## src/rtl/ssd_pkg.sv

```systemverilog
// Shared definitions for the seven-segment scan driver: glyph table,
// special cathode patterns and the load/convert/commit FSM encoding.
package ssd_pkg;

   localparam logic [7:0] CATH_BLANK = 8'hFF;
   localparam logic [7:0] CATH_DASH  = 8'b1111_1101;

   // Active-low abcdefg patterns; entry 0 is the last element.
   localparam logic [15:0][6:0] GLYPH_TABLE = {
      7'b0111000,
      7'b0110000,
      7'b1000010,
      7'b0110001,
      7'b1100000,
      7'b0001000,
      7'b0000100,
      7'b0000000,
      7'b0001111,
      7'b0100000,
      7'b0100100,
      7'b1001100,
      7'b0000110,
      7'b0010010,
      7'b1001111,
      7'b0000001
   };

   typedef enum logic [1:0] {
      ST_IDLE    = 2'd0,
      ST_CONVERT = 2'd1,
      ST_COMMIT  = 2'd2
   } ssd_state_e;

   function automatic logic [6:0] ssd_glyph(input logic [3:0] nibble);
      return GLYPH_TABLE[nibble];
   endfunction

endpackage

```

## src/rtl/bin2bcd_seq.sv

```systemverilog
// Iterative double-dabble converter: one shift per cycle, VALUE_WIDTH cycles,
// with a guard nibble and sticky carry to flag results wider than NUM_DIGITS.
module bin2bcd_seq #(
   parameter int unsigned VALUE_WIDTH = 16,
   parameter int unsigned NUM_DIGITS  = 8
) (
   input  logic                      clk,
   input  logic                      reset,
   input  logic                      start,
   input  logic [VALUE_WIDTH-1:0]    bin,
   output logic [NUM_DIGITS*4-1:0]   bcd,
   output logic                      overflow,
   output logic                      done_c
);

   localparam int unsigned BCD_W = NUM_DIGITS * 4 + 4;
   localparam int unsigned CNT_W = $clog2(VALUE_WIDTH + 1);

   logic [VALUE_WIDTH-1:0] shreg;
   logic [BCD_W-1:0]       acc;
   logic [BCD_W-1:0]       adj;
   logic [CNT_W-1:0]       cnt;
   logic                   running;
   logic                   ovf;

   // Add-3 correction on every nibble (guard included) before the shift.
   always_comb begin
      adj = acc;
      for (int i = 0; i < int'(NUM_DIGITS) + 1; i++) begin
         if (acc[i*4 +: 4] >= 4'd5) adj[i*4 +: 4] = acc[i*4 +: 4] + 4'd3;
      end
   end

   assign done_c = running && (cnt == CNT_W'(VALUE_WIDTH - 1));

   always_ff @(posedge clk) begin
      if (reset) begin
         shreg   <= '0;
         acc     <= '0;
         cnt     <= '0;
         running <= 1'b0;
         ovf     <= 1'b0;
      end else if (start) begin
         shreg   <= bin;
         acc     <= '0;
         cnt     <= '0;
         running <= 1'b1;
         ovf     <= 1'b0;
      end else if (running) begin
         acc   <= {adj[BCD_W-2:0], shreg[VALUE_WIDTH-1]};
         shreg <= shreg << 1;
         // Once the guard nibble is nonzero it stays nonzero or carries out.
         ovf   <= ovf | adj[BCD_W-1] | (|adj[BCD_W-2:BCD_W-5]);
         cnt   <= cnt + CNT_W'(1);
         if (done_c) running <= 1'b0;
      end
   end

   assign bcd      = acc[NUM_DIGITS*4-1:0];
   assign overflow = ovf;

endmodule

```

## src/rtl/ssd_scan_driver.sv

```systemverilog
// Multiplexed common-anode seven-segment driver: hex or BCD conversion,
// atomic commit to a display register, and continuous digit scanning.
module ssd_scan_driver
   import ssd_pkg::*;
#(
   parameter int unsigned NUM_DIGITS  = 8,
   parameter int unsigned VALUE_WIDTH = 16,
   parameter int unsigned SCAN_CYCLES = 100000
) (
   input  logic                   Clk,
   input  logic                   Reset,
   input  logic [VALUE_WIDTH-1:0] Value,
   input  logic                   Load,
   input  logic                   Mode,
   input  logic                   BlankLeading,
   input  logic [NUM_DIGITS-1:0]  DpMask,
   output logic                   Busy,
   output logic                   Overflow,
   output logic [NUM_DIGITS-1:0]  An,
   output logic [7:0]             Cathodes
);

   localparam int unsigned DIG_W = NUM_DIGITS * 4;
   localparam int unsigned EXT_W = (VALUE_WIDTH > DIG_W) ? VALUE_WIDTH : DIG_W;
   localparam int unsigned IDX_W = (NUM_DIGITS > 1) ? $clog2(NUM_DIGITS) : 1;
   localparam int unsigned PRE_W = $clog2(SCAN_CYCLES);

   ssd_state_e             state;
   ssd_state_e             next_state;
   logic                   accept_c;
   logic                   start_c;
   logic                   commit_c;
   logic [VALUE_WIDTH-1:0] value_q;
   logic                   mode_q;
   logic                   blank_q;
   logic [DIG_W-1:0]       bcd;
   logic                   bcd_ovf;
   logic                   conv_done_c;
   logic [EXT_W-1:0]       hex_ext;
   logic [DIG_W-1:0]       nib_c;
   logic                   ovf_c;
   logic [NUM_DIGITS-1:0]  blank_c;
   logic                   zero_run;
   logic [DIG_W-1:0]       disp_digits;
   logic [NUM_DIGITS-1:0]  disp_blank;
   logic [PRE_W-1:0]       presc;
   logic [IDX_W-1:0]       idx;
   logic [3:0]             cur_nib;
   logic                   digit_on_c;

   bin2bcd_seq #(
      .VALUE_WIDTH (VALUE_WIDTH),
      .NUM_DIGITS  (NUM_DIGITS)
   ) u_bin2bcd (
      .clk      (Clk),
      .reset    (Reset),
      .start    (start_c),
      .bin      (Value),
      .bcd      (bcd),
      .overflow (bcd_ovf),
      .done_c   (conv_done_c)
   );

   always_ff @(posedge Clk) begin
      if (Reset) state <= ST_IDLE;
      else       state <= next_state;
   end

   always_comb begin
      next_state = state;
      accept_c   = 1'b0;
      start_c    = 1'b0;
      commit_c   = 1'b0;
      case (state)
         ST_IDLE: begin
            if (Load && !Busy) begin
               accept_c   = 1'b1;
               start_c    = Mode;
               next_state = Mode ? ST_CONVERT : ST_COMMIT;
            end
         end
         ST_CONVERT: if (conv_done_c) next_state = ST_COMMIT;
         ST_COMMIT: begin
            commit_c   = 1'b1;
            next_state = ST_IDLE;
         end
         default: next_state = ST_IDLE;
      endcase
   end

   // Digit nibbles, overflow and leading-zero mask for the commit cycle.
   always_comb begin
      hex_ext  = EXT_W'(value_q);
      nib_c    = mode_q ? bcd : hex_ext[DIG_W-1:0];
      ovf_c    = mode_q ? bcd_ovf : |(hex_ext >> DIG_W);
      blank_c  = '0;
      zero_run = 1'b1;
      for (int i = int'(NUM_DIGITS) - 1; i > 0; i--) begin
         zero_run   = zero_run & (nib_c[i*4 +: 4] == 4'd0);
         blank_c[i] = blank_q & zero_run;
      end
   end

   always_ff @(posedge Clk) begin
      if (Reset) begin
         Busy        <= 1'b0;
         value_q     <= '0;
         mode_q      <= 1'b0;
         blank_q     <= 1'b0;
         disp_digits <= '0;
         disp_blank  <= ~NUM_DIGITS'(1);
         Overflow    <= 1'b0;
      end else begin
         Busy <= (next_state != ST_IDLE);
         if (accept_c) begin
            value_q <= Value;
            mode_q  <= Mode;
            blank_q <= BlankLeading;
         end
         if (commit_c) begin
            disp_digits <= nib_c;
            disp_blank  <= blank_c;
            Overflow    <= ovf_c;
         end
      end
   end

   // Free-running scan prescaler and digit index.
   always_ff @(posedge Clk) begin
      if (Reset) begin
         presc <= '0;
         idx   <= '0;
      end else if (presc == PRE_W'(SCAN_CYCLES - 1)) begin
         presc <= '0;
         idx   <= (idx == IDX_W'(NUM_DIGITS - 1)) ? '0 : idx + IDX_W'(1);
      end else begin
         presc <= presc + PRE_W'(1);
      end
   end

   always_comb begin
      cur_nib    = disp_digits[{idx, 2'b00} +: 4];
      digit_on_c = Overflow | ~disp_blank[idx];
   end

   always_ff @(posedge Clk) begin
      if (Reset) begin
         An       <= '1;
         Cathodes <= CATH_BLANK;
      end else begin
         An <= digit_on_c ? ~(NUM_DIGITS'(1) << idx) : '1;
         if (Overflow)        Cathodes <= {CATH_DASH[7:1], ~DpMask[idx]};
         else if (digit_on_c) Cathodes <= {ssd_glyph(cur_nib), ~DpMask[idx]};
         else                 Cathodes <= CATH_BLANK;
      end
   end

endmodule

```

## config.mk

```make
export PLATFORM = ihp-sg13g2
export DESIGN_NAME = ssd_scan_driver
export DESIGN_NICKNAME = d
export VERILOG_FILES = /design/src/rtl/ssd_pkg.sv /design/src/rtl/bin2bcd_seq.sv /design/src/rtl/ssd_scan_driver.sv
export SDC_FILE = /design/constraint.sdc
export NUM_CORES = 1
export LEC_CHECK = 0
export ABC_AREA = 1
export BUFFER_PORTS_ARGS = -buffer_cell sg13g2_buf_4
export CAP_MARGIN = 20
export CORE_AREA = 18 18 150 284
export DETAILED_ROUTE_END_ITERATION = 16
export DIE_AREA = 0 0 168 302
export GPL_TIMING_DRIVEN = 0
export PLACE_DENSITY = 0.67
export SLEW_MARGIN = 0
export SYNTH_ARGS = -nofsm -noshare
export SYNTH_HDL_FRONTEND = slang
export SYNTH_SLANG_ARGS = --single-unit
```

## constraint.sdc

```tcl
create_clock -name Clk -period 1.5 [get_ports Clk]
set_input_delay 0.075 -clock Clk [delete_from_list [all_inputs] [get_ports Clk]]
set_output_delay 0.075 -clock Clk [all_outputs]
set_load 0.05 [all_outputs]
```

==> results of run 1 <==
## sequential cells by signal (all words and copies together) (netlist names)
name,count
Cathodes,8
u_bin2bcd.shreg,16
An,8
disp_digits,32
Overflow,1
u_bin2bcd.acc,36
u_bin2bcd.cnt,5
state,2
presc,17
u_bin2bcd.overflow,1
u_bin2bcd.running,1
Busy,1
blank_q,1
value_q,16
idx,3
disp_blank,7
mode_q,1
## critical path, stage by stage (launching register included)
cell,delay (ns)
dfrbpq_1,0.17
buf_2,0.10
buf_8,0.10
inv_8,0.04
buf_8,0.08
buf_4,0.09
buf_8,0.08
buf_8,0.08
o21ai_1,0.14
buf_1,0.11
buf_1,0.07
buf_1,0.07
buf_1,0.07
a21oi_1,0.05
## layer usage
layer	track usage (%)	vias to the layer above
Metal1	-	3668
Metal2	23.3	3244
Metal3	11.0	320
Metal4	0.853	3
Metal5	0	-
## cell usage after synthesis (9+ instances only)
master,number
nand4_1,9
o21ai_1,90
dfrbpq_1,156
a22oi_1,33
nand2_1,82
buf_1,55
a221oi_1,11
nand2b_1,14
a21oi_1,147
nand3_1,49
inv_1,79
nor3_1,24
nor2_1,77
## cell type report
| cell class | instances | area [µm²] |
|---|---|---|
| Sequential cell | 156 | 7650 |
| Multi-Input combinational cell | 574 | 5290 |
| Buffer | 51 | 430 |
| Clock buffer | 49 | 1500 |
| Fill cell | 1988 | 16500 |
| Clock inverter | 4 | 21.8 |
| Timing Repair Buffer | 147 | 1770 |
| Inverter | 80 | 475 |
| Tie cell | 156 | 1130 |
## stage by stage
step | worst slack (ns) | hold WS, ns | instances | setup TNS (ns) | util [%]
finish | 0.0973 | 0.0343 | 1217 | 0 | 52.5
global route | -0.0549 | 0.0173 | 1217 | -0.142 | 52.5
CTS | 0.0149 | 0.0133 | 1209 | 0 | 51.9
detailed placement | -0.518 | 0.250 | 1117 | -19.71 | 45.6
global placement | -0.248 | 0.250 | 1067 | -6.61 | 44.5
floorplan | 0.0564 | 0.175 | 1022 | 0 | -
## power groups by stage
stage,logic (mW),clock network [mW],registers [mW]
2_1_floorplan,0.419,0,5.95
3_3_place_gp,0.676,0,5.94
3_5_place_dp,0.736,0,5.95
4_1_cts,0.820,4.63,5.90
5_1_grt,0.958,4.81,5.92
6_report,0.867,4.59,5.91
## what timing repair did
item | in CTS | in global routing
setup buffers | 19 | 10
pin swaps | 13 | 14
gates cloned | 0 | 0
endpoints found under the hold margin | 38 | 0
hold buffers | 23 | 0
setup endpoints to repair | 81 | 67
gates resized for setup | 51 | 35
## kinds of logic (layout without fill, tap and decap cells)
group / after synthesis / after routing / share of synthesized area [%]
other cells: 1 / 156 / 0.0529
xor+xnor: 11 / 11 / 1.16
flops: 156 / 156 / 55.7
compound gates: 289 / 289 / 20.2
buf+inv: 136 / 331 / 6.24
simple gates: 274 / 274 / 16.6
## worst max path at each step
stage | endpoint | slack (ns) | depth (start not counted)
2_1_floorplan | u_bin2bcd.acc[27]$_SDFFE_PP0P_ | 0.06 | 11
3_3_place_gp | disp_blank[1]$_SDFFE_PP1P_ | -0.25 | 8
3_5_place_dp | disp_blank[1]$_SDFFE_PP1P_ | -0.52 | 11
4_1_cts | disp_blank[1]$_SDFFE_PP1P_ | 0.01 | 11
5_1_grt | presc[16]$_SDFF_PP0_ | -0.05 | 9
6_report | disp_digits[6]$_SDFFE_PP0P_ | 0.1 | 13
==> out/qor.csv, run 1 <==
metric,value,unit
status,finished with violations,
failed_checks,max-fanout violations,
portBuffers,45,
p_int,9.32,mW
hold_path_depth,5,
ys_ff_latch,156,
io_pins,47,
metal4_length,2670,µm
drv_slew,0,
p_leak,1130,nW
powerDensity,622,nW/µm²
reg2regPathDepth,13,
dominantRegCellSynth,dfrbpq_1,
drt-initial-drc-count,532,
clock_latency,0.38,ns
n_tap_cell,0,
cts_inserted_buffers,49,
drv_fanout,1,
path_clk_slew,0.03,ns
regToRegEndpoint,disp_digits[6]$_SDFFE_PP0P_,
critPathLaunchType,register,
wl_metal2,16700,µm
dp.final_hpwl,23800,µm
slew_headroom,89.1,%
drc_errors,0,
critical_path.startpoint,mode_q$_SDFFE_PP0P_,
dieArea,50700,µm²
hold_viol,0,
routabilityCongestion,0.496,
irDropWorstVdd,11.3,mV
syn_area,13700,µm²
h-tree-depth,5,
core_area,34800,µm²
grt_overflow,0,
dieHeight,302,µm
fin_crit_sh,93.5,%
viasPerCell,5.94,
worstPathMaxFanout,8,
antenna_cells,0,
pwr-share-comb,7.6,%
fin_crit,1.40,ns
die_w,168,µm
final_antenna_net_count,0,
final.setup_skew,0.0127,ns
yosys-top-cells-area,"dfrbpq_1 56%, a21oi_1 9.7%, o21ai_1 6.0%, nand2_1 4.3%, nor2_1 4.1%",
swShare,18.0,%
ys_types,28,
rows,70,
layout_commonest_cell,tiehi,
grtUsageTotal,8.38,%
routed_wl,31100,µm
min_delay_worst_endpoint,Cathodes[0]$_SDFF_PP1_,
worst_pin_slew,0.273,ns
cts_root_buffer,buf_8,
netlist.top_cell.by_area,dfrbpq_1,
max_cap_viol_count,0,
cts.sinks,156,
dpl_cell_area,15900,µm²
syn2layout_area_growth,33.2,%
synth-seq-area-share,55.7,%
avgSynthCellArea,15.8,µm²
p_sw,2.05,mW
worstPathArrival,1.65,ns
min_from,DpMask[7],
cts_tree,done,
reg2reg_slack,0.1,ns
grt_max_degree,17,
wl_per_cell,25.5,µm
start_util,39.4,%
antenna_found_initial,0,
end_kind,register,
hp-class,input pin to register,
nNetsFinal,1244,
p_clk_share,40.4,%
synth_warnings,1,
top_layer_used,Metal5,
cts_buffer_depth,3,
final_area,18300,µm²
drt_pass1_iterations,5,
synth_top_area_share,55.7,%
vias,7235,
p_total,11.4,mW
setup_violations,0,
dr_wl_metal3,11700,µm
rsz0062_at_grt,yes,
required,1.75,ns
layout_common_cells,"156 x tiehi, 151 x dfrbpq_1, 143 x a21oi_1",
reg2reg_from,mode_q$_SDFFE_PP0P_,
fmax,713,MHz
drive_gt1_share,13.4,%
syn_inst,867,
grt_pass1_wl,47800,µm
grt_pass1_vias,6996,
path_class,register to register,
p_seq_share,52.0,%
No activity file was read; power rests on OpenSTA's default activity.
==> run 2, diff against run 1 <==
- PLACE_DENSITY: 0.67 -> 0.65
- clock period: 1.5 -> 1.45 ns (I/O delays scaled with it)
==> out/qor.csv, run 2 (same netlist as run 1, synthesis figures left out) <==
metric,value,unit,change
rsz0062_at_grt,yes,,
finalSetupTns,0,ns,unchanged
routabilityCongestion,0.491,,-0.95%
grtUsageTotal,8.48,%,+0.10 points
largestRegisters,"u_bin2bcd.acc (36), disp_digits (32), presc (17)",,
hold_viol,0,,unchanged
p_clk_share,40.4,%,about the same
die_w,168,µm,unchanged
drt_pass1_iterations,4,,-1
dieHeight,302,µm,unchanged
final_antenna_net_count,0,,unchanged
clock_latency,0.37,ns,about the same
reg2regPathDepth,11,,-2
p_seq_share,52.0,%,about the same
worst_pin_slew,0.306,ns,+0.0326 ns
min_from,DpMask[7],,
largest_register,u_bin2bcd.acc,,
drt-initial-drc-count,416,,-22%
required,1.69,ns,-0.06 ns
end_kind,register,,
pwr-share-comb,7.6,%,about the same
fmax,719,MHz,+0.87%
antenna_cells,0,,unchanged
path_common_cell,nor3_2,,
p_sw,2.11,mW,+3.3%
status,finished with violations,,
irDropWorstVdd,11.3,mV,+0.27%
cts_inserted_buffers,49,,unchanged
routed_wl,31100,µm,+0.13%
cts_tree,done,,
cts.sinks,156,,unchanged
reg2reg_slack,0.06,ns,-0.04 ns
path_class,register to register,,
cts_root_buffer,buf_8,,
fin_crit,1.39,ns,-0.0121 ns
syn2layout_area_growth,34.1,%,
start_util,39.4,%,unchanged
crit_slowest_cell,dfrbpq_2,,
grt_pass1_wl,48100,µm,+0.65%
min_delay_worst_endpoint,Cathodes[0]$_SDFF_PP1_,,
place_worst_setup_slack,-0.613,ns,-0.0954 ns
worstPathMaxFanout,4,,-4
post-route-util,52.9,%,+0.35 points
nNetsFinal,1253,,+0.72%
cts_buffer_depth,3,,unchanged
drc_errors,0,,unchanged
wl_per_cell,25.4,µm,-0.60%
p_leak,1140,nW,+0.36%
core_area,34800,µm²,unchanged
grt_max_degree,17,,unchanged
worst_slack,0.0594,ns,-0.0379 ns
largest_reg_flops,36,,unchanged
rows,70,,unchanged
critPathTopFamily,simple AND/OR/NAND/NOR gates,,
n_tap_cell,0,,unchanged
max_cap_viol_count,0,,unchanged
regToRegEndpoint,presc[16]$_SDFF_PP0_,,
drv_fanout,1,,unchanged
vias,7189,,-0.64%
hp-class,input pin to register,,
powerDensity,639,nW/µm²,+2.7%
path_buf_inv,3,,-8
portBuffers,45,,unchanged
p_int,9.64,mW,+3.4%
setup_violations,0,,unchanged
drive_gt1_share,13.9,%,+0.47 points
reg2reg_from,presc[2]$_SDFF_PP0_,,
grt_pass1_vias,6917,,-1.1%
final_area,18400,µm²,+0.68%
swShare,18.0,%,-0.021 points
critPathLaunchType,register,,
h-tree-depth,5,,unchanged
grt_overflow,0,,unchanged
critical_path.startpoint,presc[2]$_SDFF_PP0_,,
io_pins,47,,unchanged
dieArea,50700,µm²,unchanged
antenna_found_initial,0,,unchanged
dp.final_hpwl,23800,µm,about the same
path_clk_slew,0.02,ns,about the same
layout_commonest_cell,tiehi,,
worstPathArrival,1.63,ns,-0.02 ns
fin_crit_sh,95.9,%,+2.4 points
slew_headroom,87.8,%,-1.3 points
max_stage_delay,0.22,ns,+0.05 ns
metal4_length,2040,µm,-24%
path_cells,inv_8 > nor3_2 > nand4_1 > buf_2 > nor3_2 > nand4_1 > buf_2 > nor3_2 > nand3_1 > nand2b_2 > nor2b_2,,
wl_metal2,17100,µm,+2.1%
drv_slew,0,,unchanged
dr_wl_metal3,12000,µm,+2.8%
hold_path_depth,5,,unchanged
failed_checks,max-fanout violations,,
viasPerCell,5.86,,-1.4%
final.setup_skew,0.0138,ns,+0.00115 ns
layout_common_cells,"156 x tiehi, 150 x dfrbpq_1, 144 x a21oi_1",,
dpl_cell_area,15900,µm²,unchanged
## run 2: cell types whose count changed in the layout (fill, tap and decap cells not counted), moves of 2 or more
| cell | delta |
|---|---|
| nand2_2 | +2 |
| inv_2 | -2 |
| buf_8 | +3 |
| buf_1 | +4 |
| buf_2 | +3 |
| inv_4 | +2 |
| nand2_1 | -2 |
## run 2: worst reg2reg max path, stage delays in order (launching register included)
cell      delay [ns]
dfrbpq_2        0.22
inv_8           0.03
nor3_2          0.11
nand4_1         0.10
buf_2           0.11
nor3_2          0.09
nand4_1         0.10
buf_2           0.11
nor3_2          0.10
nand3_1         0.14
nand2b_2        0.05
nor2b_2         0.10
## run 2: metal layers
| layer | GRT usage (%) | part of all wire [%] | vias up |
|---|---|---|---|
| Metal1 | - | - | 3677 |
| Metal2 | 24.1 | 55 | 3267 |
| Metal3 | 11.2 | 39 | 245 |
| Metal4 | 0.381 | 6.6 | 0 |
| Metal5 | 0 | 0 | - |
## run 2: through the flow
step	instances	total power, mW	hold WS (ns)
global placement	1067	6.85	0.248
global route	1226	12.1	0.00258
finish	1226	11.8	0.0216
floorplan	1022	6.59	0.172
CTS	1212	11.8	0.000147
detailed placement	1117	6.92	0.248
## run 2: worst max path at each step
stage,cells past startpoint,end,slack [ns]
2_1_floorplan,11,u_bin2bcd.acc[27]$_SDFFE_PP0P_,0.006
3_3_place_gp,11,u_bin2bcd.acc[35]$_SDFFE_PP0P_,-0.34
3_5_place_dp,14,u_bin2bcd.cnt[2]$_SDFFE_PP0P_,-0.61
4_1_cts,11,presc[16]$_SDFF_PP0_,-0.01
5_1_grt,12,presc[16]$_SDFF_PP0_,-0.05
6_report,11,presc[16]$_SDFF_PP0_,0.06
## run 2: repair_timing
action,in CTS,in global routing
setup buffers,22,16
cloned,0,0
gates resized for setup,64,32
hold endpoints to repair,38,0
setup endpoints to repair,92,72
hold buffers,23,0
pin swaps,19,17
## run 2: layout make-up
cell class,instances,area (µm²)
clock buffers,49,1500
inverters,80,483
multi-input cells,574,5290
flip-flops and latches,156,7650
clock inverters,4,21.8
fillers,1956,16400
repair buffers,155,1860
plain buffers,52,450
tie cells,156,1130
## run 2: power by group through the flow
stage | sequential, mW | clock, mW | combinational (mW)
detailed placement | 6.16 | 0 | 0.760
global route | 6.13 | 4.99 | 0.990
global placement | 6.15 | 0 | 0.700
floorplan | 6.16 | 0 | 0.434
finish | 6.11 | 4.75 | 0.894
CTS | 6.11 | 4.80 | 0.855
==> run 3, diff against run 2 <==
- CELL_PAD_IN_SITES_DETAIL_PLACEMENT: not set -> 0
- CELL_PAD_IN_SITES_GLOBAL_PLACEMENT: not set -> 1
- PLACE_DENSITY: 0.65 -> 0.76
- clock period: 1.45 -> 1.7 ns (I/O delays scaled with it)
==> out/qor.csv, run 3 (same netlist as run 1, synthesis figures left out) <==
metric,value,unit,change
grtUsageTotal,8.44,%,-0.041 points
worstPathMaxFanout,8,,+4
cts_buffer_depth,3,,unchanged
path_cells,buf_1 > buf_2 > inv_4 > buf_1 > buf_2 > buf_1 > buf_2 > nand2b_1 > o21ai_1 > nand4_1 > o21ai_1,,
cts_inserted_buffers,49,,unchanged
rsz0062_at_grt,no,,
drt-initial-drc-count,443,,+6.5%
antenna_found_initial,0,,unchanged
drt_pass1_iterations,4,,unchanged
viasPerCell,5.87,,about the same
drv_slew,0,,unchanged
grt_overflow,0,,unchanged
n_tap_cell,0,,unchanged
swShare,17.9,%,-0.044 points
rows,70,,unchanged
core_area,34800,µm²,unchanged
cts.sinks,156,,unchanged
fmax,613,MHz,-15%
io_pins,47,,unchanged
final.setup_skew,0.00460,ns,-0.00921 ns
fin_crit,1.63,ns,+0.242 ns
h-tree-depth,5,,unchanged
final_area,17900,µm²,-2.4%
drive_gt1_share,11.1,%,-2.8 points
nFillCells,2021,,+3.3%
failed_checks,max-fanout violations,,
max_stage_delay,0.19,ns,-0.03 ns
nNetsFinal,1227,,-2.1%
largest_reg_flops,36,,unchanged
p_clk_share,40.6,%,+0.2 points
critPathLaunchType,register,,
routabilityCongestion,0.489,,-0.59%
path_class,register to register,,
vias,7040,,-2.1%
start_util,39.4,%,unchanged
status,finished with violations,,
dp.final_hpwl,24700,µm,+4.1%
largestRegisters,"u_bin2bcd.acc (36), disp_digits (32), presc (17)",,
wl_per_cell,26.3,µm,+3.5%
end_kind,register,,
area.sequential,7640,µm²,-0.14%
fin_crit_sh,96.0,%,+0.11 points
cts_root_buffer,buf_8,,
drv_fanout,1,,unchanged
irDropWorstVdd,14.3,mV,+27%
setup_violations,0,,unchanged
clock_latency,0.37,ns,about the same
p_sw,1.79,mW,-15%
dieArea,50700,µm²,unchanged
portBuffers,45,,unchanged
slew_headroom,87.9,%,+0.14 points
dieHeight,302,µm,unchanged
max_cap_viol_count,0,,unchanged
grt_pass1_vias,6711,,-3.0%
hold-worst-slack,0.0451,ns,+0.0235 ns
p_seq_share,52.3,%,+0.3 points
final_antenna_net_count,0,,unchanged
pwr-share-comb,7.1,%,-0.5 points
grt_max_degree,17,,unchanged
largest_register,u_bin2bcd.acc,,
hold_viol,0,,unchanged
multi_input_area,5250,µm²,-0.82%
cts_tree,done,,
layout_common_cells,"156 x dfrbpq_1, 156 x tiehi, 146 x a21oi_1",,
post-route-util,51.6,%,-1.3 points
critical_path.startpoint,mode_q$_SDFFE_PP0P_,,
antenna_cells,0,,unchanged
drc_errors,0,,unchanged
die_w,168,µm,unchanged
path_clk_slew,0.03,ns,about the same
dpl_cell_area,15900,µm²,unchanged
p_int,8.18,mW,-15%
hp-class,input pin to register,,
routed_wl,31500,µm,+1.3%
grt_pass1_wl,46900,µm,-2.6%
powerDensity,556,nW/µm²,-13%
crit_slowest_cell,nand4_1,,
worst_pin_slew,0.302,ns,-0.00343 ns
p_leak,1150,nW,+0.82%
syn2layout_area_growth,30.8,%,
reg2reg_from,mode_q$_SDFFE_PP0P_,,
required,1.93,ns,+0.24 ns
worstPathArrival,1.86,ns,+0.23 ns
min_from,DpMask[7],,
==> run 3: changes by cell type in the layout (fill, tap and decap cells not counted), sizes merged <==
| cell | before | now |
|---|---|---|
| buf | 233 | 207 |
==> run 3: path summary, 6_finish.rpt <==
| kind | slack, ns | depth (start not counted) | end |
|---|---|---|---|
| setup / recovery | 0.07 | 11 | disp_blank[1]$_SDFFE_PP1P_ |
| setup reg to reg | 0.07 | 11 | disp_blank[1]$_SDFFE_PP1P_ |
| hold reg to reg | 0.28 | 1 | presc[0]$_SDFF_PP0_ |
| hold / removal | 0.05 | 5 | Cathodes[0]$_SDFF_PP1_ |
==> run 3: layer usage <==
layer   part of all wire, %  routed length, µm  vias up  global-route usage, %
Metal2                   56              17500     3188                   23.7
Metal4                  6.2               1950        0                  0.635
Metal5                    0                  0        -                      0
Metal3                   38              12100      233                   11.1
Metal1                    -                  -     3619                      -
==> run 3: final cells by class <==
| type | instances | share of cell area, % |
|---|---|---|
| multi-input combinational | 574 | 29.2 |
| clock inverter | 4 | 0.121 |
| buffer | 55 | 2.26 |
| tie | 156 | 6.31 |
| sequential | 156 | 42.6 |
| clock buffer | 49 | 8.38 |
| inverter | 80 | 2.59 |
| timing repair buffer | 126 | 8.50 |
==> run 3: power by group through the flow <==
stage	sequential, mW	combinational (mW)	clock [mW]
final	5.22	0.713	4.04
after global routing	5.22	0.786	4.27
after CTS	5.21	0.692	4.10
after detailed placement	5.25	0.651	0
after global placement	5.25	0.600	0
after floorplan	5.25	0.370	0
==> run 3: per-stage QoR <==
stage / TNS [ns] / instances / setup WS [ns] / total power, mW
4_1_cts: 0 / 1192 / 0.0193 / 10.0
3_3_place_gp: -1.40 / 1067 / -0.0860 / 5.85
6_report: 0 / 1200 / 0.0678 / 9.97
5_1_grt: 0 / 1200 / 0.00325 / 10.3
3_5_place_dp: -10.26 / 1117 / -0.419 / 5.90
2_1_floorplan: 0 / 1022 / 0.256 / 5.62
==> run 3: repair_timing <==
item	4_1_cts	5_1_grt
endpoints found under the setup margin	54	59
resized for setup	21	18
pin swaps	0	6
cloned	0	0
hold buffers	23	0
endpoints found under the hold margin	38	0
setup buffers	0	8
==> run 3: critical path, delay by kind of cell (launching register included) <==
| family | cells | cell delay (ns) |
|---|---|---|
| buffers and inverters | 7 | 0.84 |
| AND/OR/NAND/NOR | 2 | 0.27 |
| flip-flops | 1 | 0.16 |
| AO/OA/AOI/OAI | 2 | 0.22 |
